<file path="config.mk">
export PLATFORM = asap7
export DESIGN_NAME = uart_rx_cfg
export DESIGN_NICKNAME = d
export VERILOG_FILES = /design/src/rtl/uart_pkg.sv /design/src/rtl/sync_2ff.sv /design/src/rtl/uart_rx_cfg.sv
export SDC_FILE = /design/constraint.sdc
export NUM_CORES = 1
export LEC_CHECK = 0
export ABC_CLOCK_PERIOD_IN_PS = 400
export BUFFER_PORTS_ARGS = -buffer_cell BUFx2_ASAP7_75t_R
export CELL_PAD_IN_SITES_DETAIL_PLACEMENT = 1
export CELL_PAD_IN_SITES_GLOBAL_PLACEMENT = 1
export CORE_MARGIN = 2
export CORE_UTILIZATION = 35
export CORNER = BC
export CTS_CLUSTER_DIAMETER = 15
export DETAILED_ROUTE_END_ITERATION = 10
export PLACE_DENSITY_LB_ADDON = 0.05
export SLEW_MARGIN = 20
export SYNTH_ARGS = -nofsm -noshare
export SYNTH_HDL_FRONTEND = slang
export SYNTH_SLANG_ARGS = --single-unit
</file>
<file path="constraint.sdc">
# times in ps, capacitances in fF
create_clock -name i_clock -period 400 [get_ports i_clock]
set_input_delay 120 -clock i_clock [delete_from_list [all_inputs] [get_ports i_clock]]
set_output_delay 120 -clock i_clock [all_outputs]
set_load 1 [all_outputs]
</file>
<file path="src/rtl/uart_pkg.sv">
// Shared UART definitions: FSM state encodings and parity-mode codes.
// The TX side imports the same package.
package uart_pkg;

    localparam int NB_STATE = 3;

    typedef enum logic [NB_STATE-1:0] {
        ST_IDLE   = 3'd0,
        ST_START  = 3'd1,
        ST_DATA   = 3'd2,
        ST_PARITY = 3'd3,
        ST_STOP   = 3'd4
    } uart_state_e;

    typedef enum logic [1:0] {
        PAR_NONE     = 2'b00,
        PAR_EVEN     = 2'b01,
        PAR_ODD      = 2'b10,
        PAR_NONE_ALT = 2'b11
    } parity_mode_e;

    function automatic logic parity_enabled(input parity_mode_e m);
        return (m == PAR_EVEN) || (m == PAR_ODD);
    endfunction

endpackage

</file>
<file path="src/rtl/sync_2ff.sv">
// Two-flop synchronizer for a single asynchronous level.
// Both flops reset to RESET_VAL so an idle-high line looks idle out of reset.
module sync_2ff #(
    parameter logic RESET_VAL = 1'b1
) (
    input  logic i_clock,
    input  logic i_reset,
    input  logic i_d,
    output logic o_q
);

    logic meta_q;
    logic sync_q;

    always_ff @(posedge i_clock or negedge i_reset) begin
        if (!i_reset) begin
            meta_q <= RESET_VAL;
            sync_q <= RESET_VAL;
        end else begin
            meta_q <= i_d;
            sync_q <= meta_q;
        end
    end

    assign o_q = sync_q;

endmodule

</file>
<file path="src/rtl/uart_rx_cfg.sv">
// Oversampling UART receiver with runtime-selectable data width, parity and stop bits.
// Frame configuration is captured at the start edge and held for the whole frame.
module uart_rx_cfg
    import uart_pkg::*;
#(
    parameter int NB_DATA       = 8,
    parameter int N_TICKS       = 16,
    parameter int NB_TICK_COUNT = 5
) (
    input  logic               i_clock,
    input  logic               i_reset,
    input  logic               i_tick,
    input  logic               i_rx,
    input  logic [3:0]         i_nb_data,
    input  logic [1:0]         i_parity_mode,
    input  logic               i_stop2,
    output logic [NB_DATA-1:0] o_data,
    output logic               o_rx_done_tick,
    output logic               o_parity_err,
    output logic               o_frame_err,
    output logic               o_busy
);

    localparam logic [NB_TICK_COUNT-1:0] TICK_HALF = NB_TICK_COUNT'(N_TICKS/2 - 1);
    localparam logic [NB_TICK_COUNT-1:0] TICK_FULL = NB_TICK_COUNT'(N_TICKS - 1);
    localparam logic [3:0]               NB_MAX    = 4'(NB_DATA);

    logic rx_s;

    sync_2ff #(.RESET_VAL(1'b1)) u_sync (
        .i_clock (i_clock),
        .i_reset (i_reset),
        .i_d     (i_rx),
        .o_q     (rx_s)
    );

    uart_state_e              state_q,  state_d;
    logic [NB_TICK_COUNT-1:0] s_q,      s_d;
    logic [3:0]               n_q,      n_d;
    logic [NB_DATA-1:0]       b_q,      b_d;
    logic [3:0]               nb_q,     nb_d;
    parity_mode_e             pmode_q,  pmode_d;
    logic                     stop2_q,  stop2_d;
    logic                     stopn_q,  stopn_d;
    logic                     perr_q,   perr_d;
    logic                     ferr_q,   ferr_d;
    logic [NB_DATA-1:0]       data_q,   data_d;
    logic                     done_q,   done_d;
    logic                     operr_q,  operr_d;
    logic                     oferr_q,  oferr_d;

    logic [3:0] nb_eff;
    logic       par_x;

    assign nb_eff = (i_nb_data < 4'd5 || i_nb_data > NB_MAX) ? NB_MAX : i_nb_data;
    assign par_x  = (^b_q) ^ rx_s;

    always_comb begin
        state_d = state_q;
        s_d     = s_q;
        n_d     = n_q;
        b_d     = b_q;
        nb_d    = nb_q;
        pmode_d = pmode_q;
        stop2_d = stop2_q;
        stopn_d = stopn_q;
        perr_d  = perr_q;
        ferr_d  = ferr_q;
        data_d  = data_q;
        done_d  = 1'b0;
        operr_d = operr_q;
        oferr_d = oferr_q;

        if (i_tick) begin
            case (state_q)
                ST_IDLE: begin
                    if (!rx_s) begin
                        state_d = ST_START;
                        s_d     = '0;
                        n_d     = '0;
                        b_d     = '0;
                        stopn_d = 1'b0;
                        perr_d  = 1'b0;
                        ferr_d  = 1'b0;
                        nb_d    = nb_eff;
                        pmode_d = parity_mode_e'(i_parity_mode);
                        stop2_d = i_stop2;
                    end
                end
                ST_START: begin
                    if (s_q == TICK_HALF) begin
                        s_d     = '0;
                        // Line back high at mid-start means it was a glitch
                        state_d = rx_s ? ST_IDLE : ST_DATA;
                    end else begin
                        s_d = s_q + 1'b1;
                    end
                end
                ST_DATA: begin
                    if (s_q == TICK_FULL) begin
                        s_d = '0;
                        b_d = b_q | ({{(NB_DATA-1){1'b0}}, rx_s} << n_q);
                        if (n_q == nb_q - 4'd1) begin
                            state_d = parity_enabled(pmode_q) ? ST_PARITY : ST_STOP;
                        end else begin
                            n_d = n_q + 4'd1;
                        end
                    end else begin
                        s_d = s_q + 1'b1;
                    end
                end
                ST_PARITY: begin
                    if (s_q == TICK_FULL) begin
                        s_d     = '0;
                        perr_d  = (pmode_q == PAR_EVEN) ? par_x : ~par_x;
                        state_d = ST_STOP;
                    end else begin
                        s_d = s_q + 1'b1;
                    end
                end
                ST_STOP: begin
                    if (s_q == TICK_FULL) begin
                        s_d    = '0;
                        ferr_d = ferr_q | ~rx_s;
                        if (!stop2_q || stopn_q) begin
                            data_d  = b_q;
                            operr_d = perr_q;
                            oferr_d = ferr_q | ~rx_s;
                            done_d  = 1'b1;
                            state_d = ST_IDLE;
                        end else begin
                            stopn_d = 1'b1;
                        end
                    end else begin
                        s_d = s_q + 1'b1;
                    end
                end
                default: state_d = ST_IDLE;
            endcase
        end
    end

    always_ff @(posedge i_clock or negedge i_reset) begin
        if (!i_reset) begin
            state_q <= ST_IDLE;
            s_q     <= '0;
            n_q     <= '0;
            b_q     <= '0;
            nb_q    <= '0;
            pmode_q <= PAR_NONE;
            stop2_q <= 1'b0;
            stopn_q <= 1'b0;
            perr_q  <= 1'b0;
            ferr_q  <= 1'b0;
            data_q  <= '0;
            done_q  <= 1'b0;
            operr_q <= 1'b0;
            oferr_q <= 1'b0;
        end else begin
            state_q <= state_d;
            s_q     <= s_d;
            n_q     <= n_d;
            b_q     <= b_d;
            nb_q    <= nb_d;
            pmode_q <= pmode_d;
            stop2_q <= stop2_d;
            stopn_q <= stopn_d;
            perr_q  <= perr_d;
            ferr_q  <= ferr_d;
            data_q  <= data_d;
            done_q  <= done_d;
            operr_q <= operr_d;
            oferr_q <= oferr_d;
        end
    end

    assign o_data         = data_q;
    assign o_rx_done_tick = done_q;
    assign o_parity_err   = operr_q;
    assign o_frame_err    = oferr_q;
    assign o_busy         = (state_q != ST_IDLE);

endmodule

</file>
==> results of run 1 <==
[cell type report]
| cell class | instances | area [um^2] |
|---|---|---|
| clock buffers | 6 | 0.5395 |
| clock inverters | 2 | 0.1895 |
| fillers | 650 | 60.45 |
| inverters | 32 | 1.414 |
| multi-input cells | 171 | 18.33 |
| flip-flops and latches | 43 | 16.30 |
| well taps | 74 | 2.158 |
| tie cells | 43 | 1.881 |
| repair buffers | 24 | 1.779 |
[metrics by stage]
step / power (uW) / instance area, um^2
finish: 418.5 / 42.59
global route: 437.7 / 42.59
CTS: 423.4 / 42.59
detailed placement: 331.7 / 41.86
global placement: 330.7 / 41.86
floorplan: 325.0 / 39.50
[worst paths after layout]
path	from	to	slack [ps]	cells past startpoint
min reg2reg	u_sync.meta_q	u_sync.o_q	32	1
max reg2reg	s_q[0]	o_data[7]	156	4
max in group asynchronous	i_reset	u_sync.o_q	247	1
max	state_q[0]	o_busy	85	3
min in group asynchronous	i_reset	nb_q[3]	100	1
min	u_sync.meta_q	u_sync.o_q	32	1
[power by group through the flow]
stage          registers [uW]  logic [uW]  clock network (uW)
2_1_floorplan             164         161                   0
3_3_place_gp              188         143                   0
3_5_place_dp              189         143                   0
4_1_cts                   185         144                95.0
5_1_grt                   187         151                99.4
6_report                  184         143                91.2
[registers in the layout, summed over array words and instances, names as in the netlist, 2 cells and up]
name,cells
b_q,8
o_data,8
s_q,5
n_q,4
nb_q,4
state_q,3
pmode_q,2
[cell families (layout without fill, tap and decap cells)]
kind of cell	after synthesis	after routing	share of synthesized area [%]
buffers and inverters	50	64	7.937
other	1	43	0.1161
xor gates and xnor gates	13	13	5.536
DFF	43	43	43.28
and+or+nand+nor	93	93	23.58
AOI/OAI and AO/OA	65	65	19.55
[worst max-delay path, stage by stage (launching register included)]
cell and delay (ps):
DFFASRHQNx1 77, INVx1 35, OR2x2 26, BUFx2 15
[layer usage]
| metal | global-route usage [%] | vias up |
|---|---|---|
| M7 | 0 | - |
| M6 | 0 | 0 |
| M5 | 1.388 | 0 |
| M4 | 1.545 | 18 |
| M3 | 8.400 | 85 |
| M2 | 10.98 | 1422 |
| M1 | - | 974 |
[placed cells by master (no fill, tap or decap), types with 8 or more instances in the layout]
| cell type | netlist | layout |
|---|---|---|
| AND2x2 | 11 | 11 |
| AND3x1 | 8 | 8 |
| AO21x1 | 10 | 10 |
| AOI21x1 | 10 | 10 |
| BUFx2 | 8 | 27 |
| DFFASRHQNx1 | 43 | 43 |
| INVx1 | 31 | 31 |
| NAND2x1 | 22 | 22 |
| OA21x2 | 21 | 21 |
| OR3x1 | 11 | 11 |
| TIEHIx1 | 1 | 43 |
==> flow_summary.json, run 1 <==
{
  "cts.path.max_buffers": 2,
  "dr.pass1.iters": 2,
  "preCtsSetupSlack_ps": 110.9,
  "tritoncts": "built",
  "syn_area_per_cell_um2": 0.1421,
  "initial_core_util_pct": 36.55,
  "crit_path_end_kind": "primary output",
  "wl_m3_um": 347,
  "finalSetupViolCount": 0,
  "setup.worst_path.start_class": "flip-flop",
  "hold_path.class": "flip-flop to flip-flop",
  "drv_slew": 0,
  "path_clk_slew_ps": 32,
  "arrival_ps": 195,
  "async_flop_share_pct": 100.0,
  "hpwlAfterDp_um": 559.5,
  "place_congestion": 0.5398,
  "peakVddDrop_mv": 3.510,
  "netlist_area_um2": 37.66,
  "intPower_uw": 249.2,
  "switching_power_uw": 169.2,
  "netlist_top_cells_count": "DFFASRHQNx1 (43), INVx1 (31), NAND2x1 (22)",
  "synth_top_area_share_pct": 43.28,
  "fin_nets": 331,
  "cts_sinks": 43,
  "grt_pass1_vias": 2350,
  "fin_hold_ws_ps": 32.10,
  "cts-resized-gates": 0,
  "track_usage_pct": 4.558,
  "grt_max_degree": 44,
  "vias": 2499,
  "crit_fanout": 12,
  "seqPwrFrac_pct": 44.0,
  "pwr_density_cell_nw_per_um2": 9826,
  "cts-hold-fix-buffers": 0,
  "post-route-period-util_pct": 78.77,
  "clockRootBuffer": "BUFx2",
  "crit_required_ps": 280,
  "numPortBuffers": 22,
  "synthCells": 265,
  "relSlewSlack_pct": 52.38,
  "utilization_pct": 41.33,
  "rows": 37,
  "yosys_warnings": 1,
  "grt-ovfl-total": 0,
  "ys_types": 34,
  "setup_ws_ps": 84.91,
  "power.share.switching_pct": 40.44,
  "htree_levels": 2,
  "synth-main-ff-cell": "DFFASRHQNx1",
  "grt_setup_unrepaired": "false",
  "instances_no_fill": 395,
  "critPathKind": "flip-flop to primary output",
  "ioPinCount": 23,
  "num_antenna_cells": 0,
  "remaining_drc_errors": 0,
  "tightest_slew_ps": 152.4,
  "die_area_um2": 206.6,
  "routedWlPerCell_um": 1.906,
  "grt_pass1_wl_um": 1235,
  "hold_viol_final": 0,
  "status": "finished, final reports clean",
  "synth_area_leaders": "DFFASRHQNx1 (43%), OA21x2 (5.7%), NAND2x1 (5.1%)",
  "synth_most_common_cell": "DFFASRHQNx1",
  "pwr-share-comb_pct": 34.2,
  "cts_setup_buffers": 0,
  "ys_ff_latch": 43,
  "synth_area_leader_cell": "DFFASRHQNx1",
  "clock_skew_ps": 4.558,
  "die_h_um": 14.37,
  "first_iter_violations": 71,
  "fin_tns_setup_ps": 0,
  "cts-buffers-inserted": 5,
  "maxCapViolCount": 0,
  "drive_gt1_share_pct": 29.91,
  "insertion_delay_ps": 43,
  "finalCriticalPeriod_ps": 315.1,
  "die_x_um": 14.37,
  "core_um2": 103.0,
  "drt-m2-wl_um": 344,
  "wl_um": 753,
  "drtAntennaViolNets": 0,
  "top_layer": "M5",
  "yosysSeqAreaShare_pct": 43.28,
  "p_leak_uw": 0.02302,
  "via_per_inst": 6.327,
  "pwr-share-clk_pct": 21.8,
  "m4_length_um": 41,
  "dp.cells": 387,
  "clock.fmax_ghz": 3.174,
  "area_delta_synth_final_pct": 13.09
}
Note: power is estimated with default switching activity, not from simulation.
==> run 2: changes to the inputs <==
--- a/config.mk
+++ b/config.mk
@@ -5,7 +5,7 @@
 export SDC_FILE = /design/constraint.sdc
 export NUM_CORES = 1
 export LEC_CHECK = 0
-export ABC_CLOCK_PERIOD_IN_PS = 400
+export ABC_CLOCK_PERIOD_IN_PS = 286
 export BUFFER_PORTS_ARGS = -buffer_cell BUFx2_ASAP7_75t_R
 export CELL_PAD_IN_SITES_DETAIL_PLACEMENT = 1
 export CELL_PAD_IN_SITES_GLOBAL_PLACEMENT = 1
==> constraint.sdc (replaced) <==
# times in ps, capacitances in fF
create_clock -name i_clock -period 286 [get_ports i_clock]
set_input_delay 85.8 -clock i_clock [delete_from_list [all_inputs] [get_ports i_clock]]
set_output_delay 85.8 -clock i_clock [all_outputs]
set_load 1 [all_outputs]
==> run 2 against run 1 <==
Global-route usage fell by 0.14 points. Combinational power grew 41%. Clock power increased by 38%. Non-clock buffer count is 3 higher. Largest power group unchanged. Power rose by 40%. Via count grew 0.40%. Sequential cell count unchanged. Register-to-register slack worse by 100 ps.
==> flow_summary.json, run 2 (synthesis results as in run 1) <==
{
  "status": "finished, final reports clean",
  "m4_length_um": 36,
  "crit_chain": "NAND2x1 > OR2x2 > BUFx2",
  "tritoncts": "built",
  "fill_cells": 657,
  "finalCriticalPeriod_ps": 262.8,
  "top_layer": "M5",
  "numPortBuffers": 22,
  "power_uw": 585.4,
  "fin_nets": 334,
  "insertion_delay_ps": 42,
  "crit_required_ps": 200,
  "core_um2": 103.0,
  "path_delay_family": "flip-flops",
  "relSlewSlack_pct": 52.64,
  "vias": 2509,
  "drtAntennaViolNets": 0,
  "via_per_inst": 6.304,
  "cts_sinks": 43,
  "critPathMaxStageDelay_ps": 71,
  "cts-hold-fix-buffers": 0,
  "crit_buf_inv": 1,
  "hpwlAfterDp_um": 556.7,
  "cts.path.max_buffers": 2,
  "clock_skew_ps": 5.172,
  "rows": 37,
  "mostFrequentLayoutCells": "DFFASRHQNx1 (43), TIEHIx1 (43), INVx1 (31)",
  "dr.pass1.iters": 2,
  "area_delta_synth_final_pct": 13.74,
  "grt_pass1_wl_um": 1207,
  "dp.cells": 390,
  "pwr_density_cell_nw_per_um2": 13670,
  "clockRootBuffer": "BUFx2",
  "crit_slowest_cell": "DFFASRHQNx1",
  "first_iter_violations": 43,
  "peakVddDrop_mv": 4.045,
  "grt_max_degree": 44,
  "fin_tns_setup_ps": 0,
  "drive_gt1_share_pct": 30.56,
  "setup.worst_path.start_class": "flip-flop",
  "drv_slew": 0,
  "tightest_slew_ps": 151.5,
  "place_congestion": 0.5364,
  "reg2reg_slack_ps": 53,
  "crit_fanout": 10,
  "cts-resized-gates": 0,
  "die_x_um": 14.37,
  "die_area_um2": 206.6,
  "grt_pass1_vias": 2257,
  "hold_path.class": "flip-flop to flip-flop",
  "cts_setup_buffers": 0,
  "grt-ovfl-total": 0,
  "cts-buffers-inserted": 5,
  "crit_path_end_kind": "primary output",
  "track_usage_pct": 4.418,
  "maxCapViolCount": 0,
  "num_antenna_cells": 0,
  "post-route-period-util_pct": 91.89,
  "p_leak_uw": 0.02331,
  "wl_um": 745,
  "critPathKind": "flip-flop to primary output",
  "ioPinCount": 23,
  "routedWlPerCell_um": 1.872,
  "htree_levels": 2,
  "wl_m3_um": 334,
  "path_clk_slew_ps": 32,
  "die_h_um": 14.37,
  "instances_no_fill": 398,
  "arrival_ps": 177,
  "clock.fmax_ghz": 3.805,
  "hold_viol_final": 0,
  "remaining_drc_errors": 0,
  "finalSetupViolCount": 0,
  "drt-m2-wl_um": 362,
  "grt_setup_unrepaired": "false",
  "initial_core_util_pct": 36.55
}
-- run 2: cell types whose count changed in the layout (fill, tap and decap cells not counted), sizes merged --
cell  delta
BUF      +3
-- run 2: metal layers --
metal	vias to the layer above	GRT usage [%]
M3	59	7.713
M4	14	1.244
M2	1456	11.78
M7	-	0
M6	0	0
M5	0	0.8867
M1	980	-
-- run 2: final timing paths --
kind	to	cells after the start	from
worst max register to register	b_q[1]	5	s_q[0]
worst max-delay path	o_busy	3	state_q[2]
worst min-delay path	u_sync.o_q	1	u_sync.meta_q
min in group asynchronous	nb_q[3]	1	i_reset
worst min register to register	u_sync.o_q	1	u_sync.meta_q
max in group asynchronous	u_sync.o_q	1	i_reset
-- run 2: per-stage QoR --
| stage | setup slack [ps] | hold slack, ps | util [%] | cell area (um^2) |
|---|---|---|---|---|
| after global placement | 50.28 | 30.91 | 40.88 | 42.12 |
| after floorplan | 77.14 | 30.83 | - | 39.50 |
| final | 23.21 | 31.66 | 41.57 | 42.84 |
| after CTS | 20.99 | 31.84 | 41.57 | 42.84 |
| after global routing | 13.64 | 32.79 | 41.57 | 42.84 |
| after detailed placement | 48.04 | 31.31 | 40.88 | 42.12 |
-- run 2: worst register-to-register path: cells and delay by family, from the launching register on --
kind	cells	stage delay, ps
AND/OR/NAND/NOR	3	114
AO/OA/AOI/OAI	2	39
flip-flops	1	65
-- run 2: power breakdown --
group	switching, uW	internal, uW	leakage (uW)
sequential	52.3	204	0.00491
clock	81.5	44.9	0.000500
combinational	101	101	0.0179
-- run 2: cell type report --
type | count | area (um^2) | area share (%)
Multi-Input combinational cell | 171 | 18.33 | 42.78
Clock buffer | 6 | 0.5395 | 1.259
Clock inverter | 2 | 0.1750 | 0.4084
Tie cell | 43 | 1.881 | 4.391
Tap cell | 74 | 2.158 | 5.037
Inverter | 32 | 1.414 | 3.302
Sequential cell | 43 | 16.30 | 38.05
Timing Repair Buffer | 27 | 2.041 | 4.765
==> run 3: changes to the inputs <==
--- a/config.mk
+++ b/config.mk
@@ -9,6 +9,7 @@
 export BUFFER_PORTS_ARGS = -buffer_cell BUFx2_ASAP7_75t_R
 export CELL_PAD_IN_SITES_DETAIL_PLACEMENT = 1
 export CELL_PAD_IN_SITES_GLOBAL_PLACEMENT = 1
+export CORE_ASPECT_RATIO = 1.4
 export CORE_MARGIN = 2
 export CORE_UTILIZATION = 35
 export CORNER = BC
==> run 3 against run 2 <==
Count of clock-buffer cells in the layout decreased by 1. Combinational power increased by 2%. Register-to-register slack improved by 4 ps. Sequential power decreased by 2%. Setup slack improved by 3.5 ps.
==> flow_summary.json, run 3 (synthesis results as in run 1) <==
{
  "crit_required_ps": 200,
  "wl_um": 790,
  "grt_pass1_vias": 2549,
  "mostFrequentLayoutCells": "DFFASRHQNx1 (43), TIEHIx1 (43), INVx1 (31)",
  "intPower_uw": 352.0,
  "setup.worst_path.start_class": "flip-flop",
  "pwr-share-clk_pct": 21.2,
  "tightest_slew_ps": 93.53,
  "vias": 2502,
  "grt_setup_unrepaired": "false",
  "fill_cells": 647,
  "dp.cells": 405,
  "cts-buffers-inserted": 5,
  "r2r_cells": 5,
  "rows": 44,
  "crit_path_end_kind": "primary output",
  "grt_pass1_wl_um": 1273,
  "seqPwrFrac_pct": 43.3,
  "hold_path.class": "flip-flop to flip-flop",
  "die_h_um": 16.27,
  "crit_fanout": 9,
  "area_delta_synth_final_pct": 14.94,
  "rr_endpoint": "b_q[6]",
  "routedWlPerCell_um": 1.917,
  "path_clk_slew_ps": 19,
  "htree_levels": 2,
  "rr_startpoint": "s_q[3]",
  "pwr-share-comb_pct": 35.5,
  "cts-hold-fix-buffers": 0,
  "p_leak_uw": 0.02342,
  "finalSetupViolCount": 0,
  "clock.fmax_ghz": 3.857,
  "dr.pass1.iters": 2,
  "power_uw": 583.9,
  "cts_setup_buffers": 0,
  "cts-resized-gates": 0,
  "ioPinCount": 23,
  "cts.path.max_buffers": 2,
  "via_per_inst": 6.073,
  "power.share.switching_pct": 39.71,
  "preCtsSetupSlack_ps": 49.95,
  "post-route-period-util_pct": 90.66,
  "grt-ovfl-total": 0,
  "critPathKind": "flip-flop to primary output",
  "die_x_um": 12.77,
  "hold_depth": 1,
  "fin_hold_ws_ps": 33.39,
  "critPathMaxStageDelay_ps": 68,
  "relSlewSlack_pct": 70.77,
  "fin_nets": 335,
  "num_antenna_cells": 0,
  "status": "finished, final reports clean",
  "core_um2": 103.3,
  "numPortBuffers": 22,
  "switching_power_uw": 231.9,
  "worstHoldStart": "u_sync.meta_q",
  "hold_viol_final": 0,
  "setup_ws_ps": 26.70,
  "grt_max_degree": 27,
  "remaining_drc_errors": 0,
  "pwr_density_cell_nw_per_um2": 13490,
  "regArea_um2": 16.30,
  "hpwlAfterDp_um": 614.4,
  "reg2reg_slack_ps": 58,
  "first_iter_violations": 55,
  "drive_gt1_share_pct": 30.56,
  "drv_slew": 0,
  "hold_path_end": "u_sync.o_q",
  "die_area_um2": 207.7,
  "initial_core_util_pct": 36.46,
  "place_congestion": 0.5558,
  "crit_chain": "NAND2x1 > OR2x2 > BUFx2",
  "track_usage_pct": 4.749,
  "maxCapViolCount": 0,
  "clockRootBuffer": "BUFx4",
  "crit_slowest_cell": "DFFASRHQNx1",
  "drtAntennaViolNets": 0,
  "tritoncts": "built",
  "cts_sinks": 43,
  "multi_input_area_um2": 18.33,
  "clock_skew_ps": 2.361,
  "finalCriticalPeriod_ps": 259.3,
  "instances_no_fill": 412,
  "peakVddDrop_mv": 2.886,
  "insertion_delay_ps": 43,
  "fin_tns_setup_ps": 0,
  "arrival_ps": 174
}
run 3: cell count changes in the layout (fill, tap and decap cells not counted):
cell	change
BUFx4	+5
BUFx3	+1
BUFx2	-5
INVx5	-1
BUFx8	-1
INVx4	+1
run 3: worst max-delay path by stage:
stage | startpoint | to | slack [ps] | depth (start not counted)
floorplan | i_tick | b_q[1] | 77 | 5
global placement | i_tick | b_q[5] | 50 | 6
detailed placement | i_tick | b_q[6] | 50 | 6
CTS | state_q[1] | o_busy | 25 | 3
global route | state_q[1] | o_busy | 19 | 3
finish | state_q[1] | o_busy | 27 | 3
run 3: critical path: cells and delay by family (launching register included):
kind          cells  cell delay [ps]
flops             1               68
buf+inv           1               15
simple gates      2               47
run 3: metrics by stage:
step | utilization [%] | instance area, um^2
6_report | 41.91 | 43.29
4_1_cts | 41.91 | 43.29
3_3_place_gp | 41.26 | 42.62
2_1_floorplan | - | 39.50
5_1_grt | 41.91 | 43.29
3_5_place_dp | 41.26 | 42.62
run 3: power groups by stage:
stage               logic, uW  registers, uW  clock network [uW]
global placement          207            259                   0
CTS                       208            254                 127
finish                    207            253                 124
detailed placement        207            259                   0
global route              218            256                 135
floorplan                 225            229                   0
run 3: per-layer routing:
| layer | wire (um) | part of all wire [%] | track usage, % |
|---|---|---|---|
| M5 | 22 | 2.8 | 1.525 |
| M3 | 424 | 54 | 10.59 |
| M4 | 40 | 5.1 | 1.407 |
| M7 | 0 | 0 | 0 |
| M2 | 302 | 38 | 9.307 |
| M6 | 0 | 0 | 0 |
run 3: area by class of cell:
class	instances	share of cell area (%)
tie cells	43	4.345
well taps	88	5.928
repair buffers	28	4.917
multi-input cells	171	42.34
clock buffers	5	1.179
flip-flops and latches	43	37.66
clock inverters	2	0.3705
inverters	32	3.267
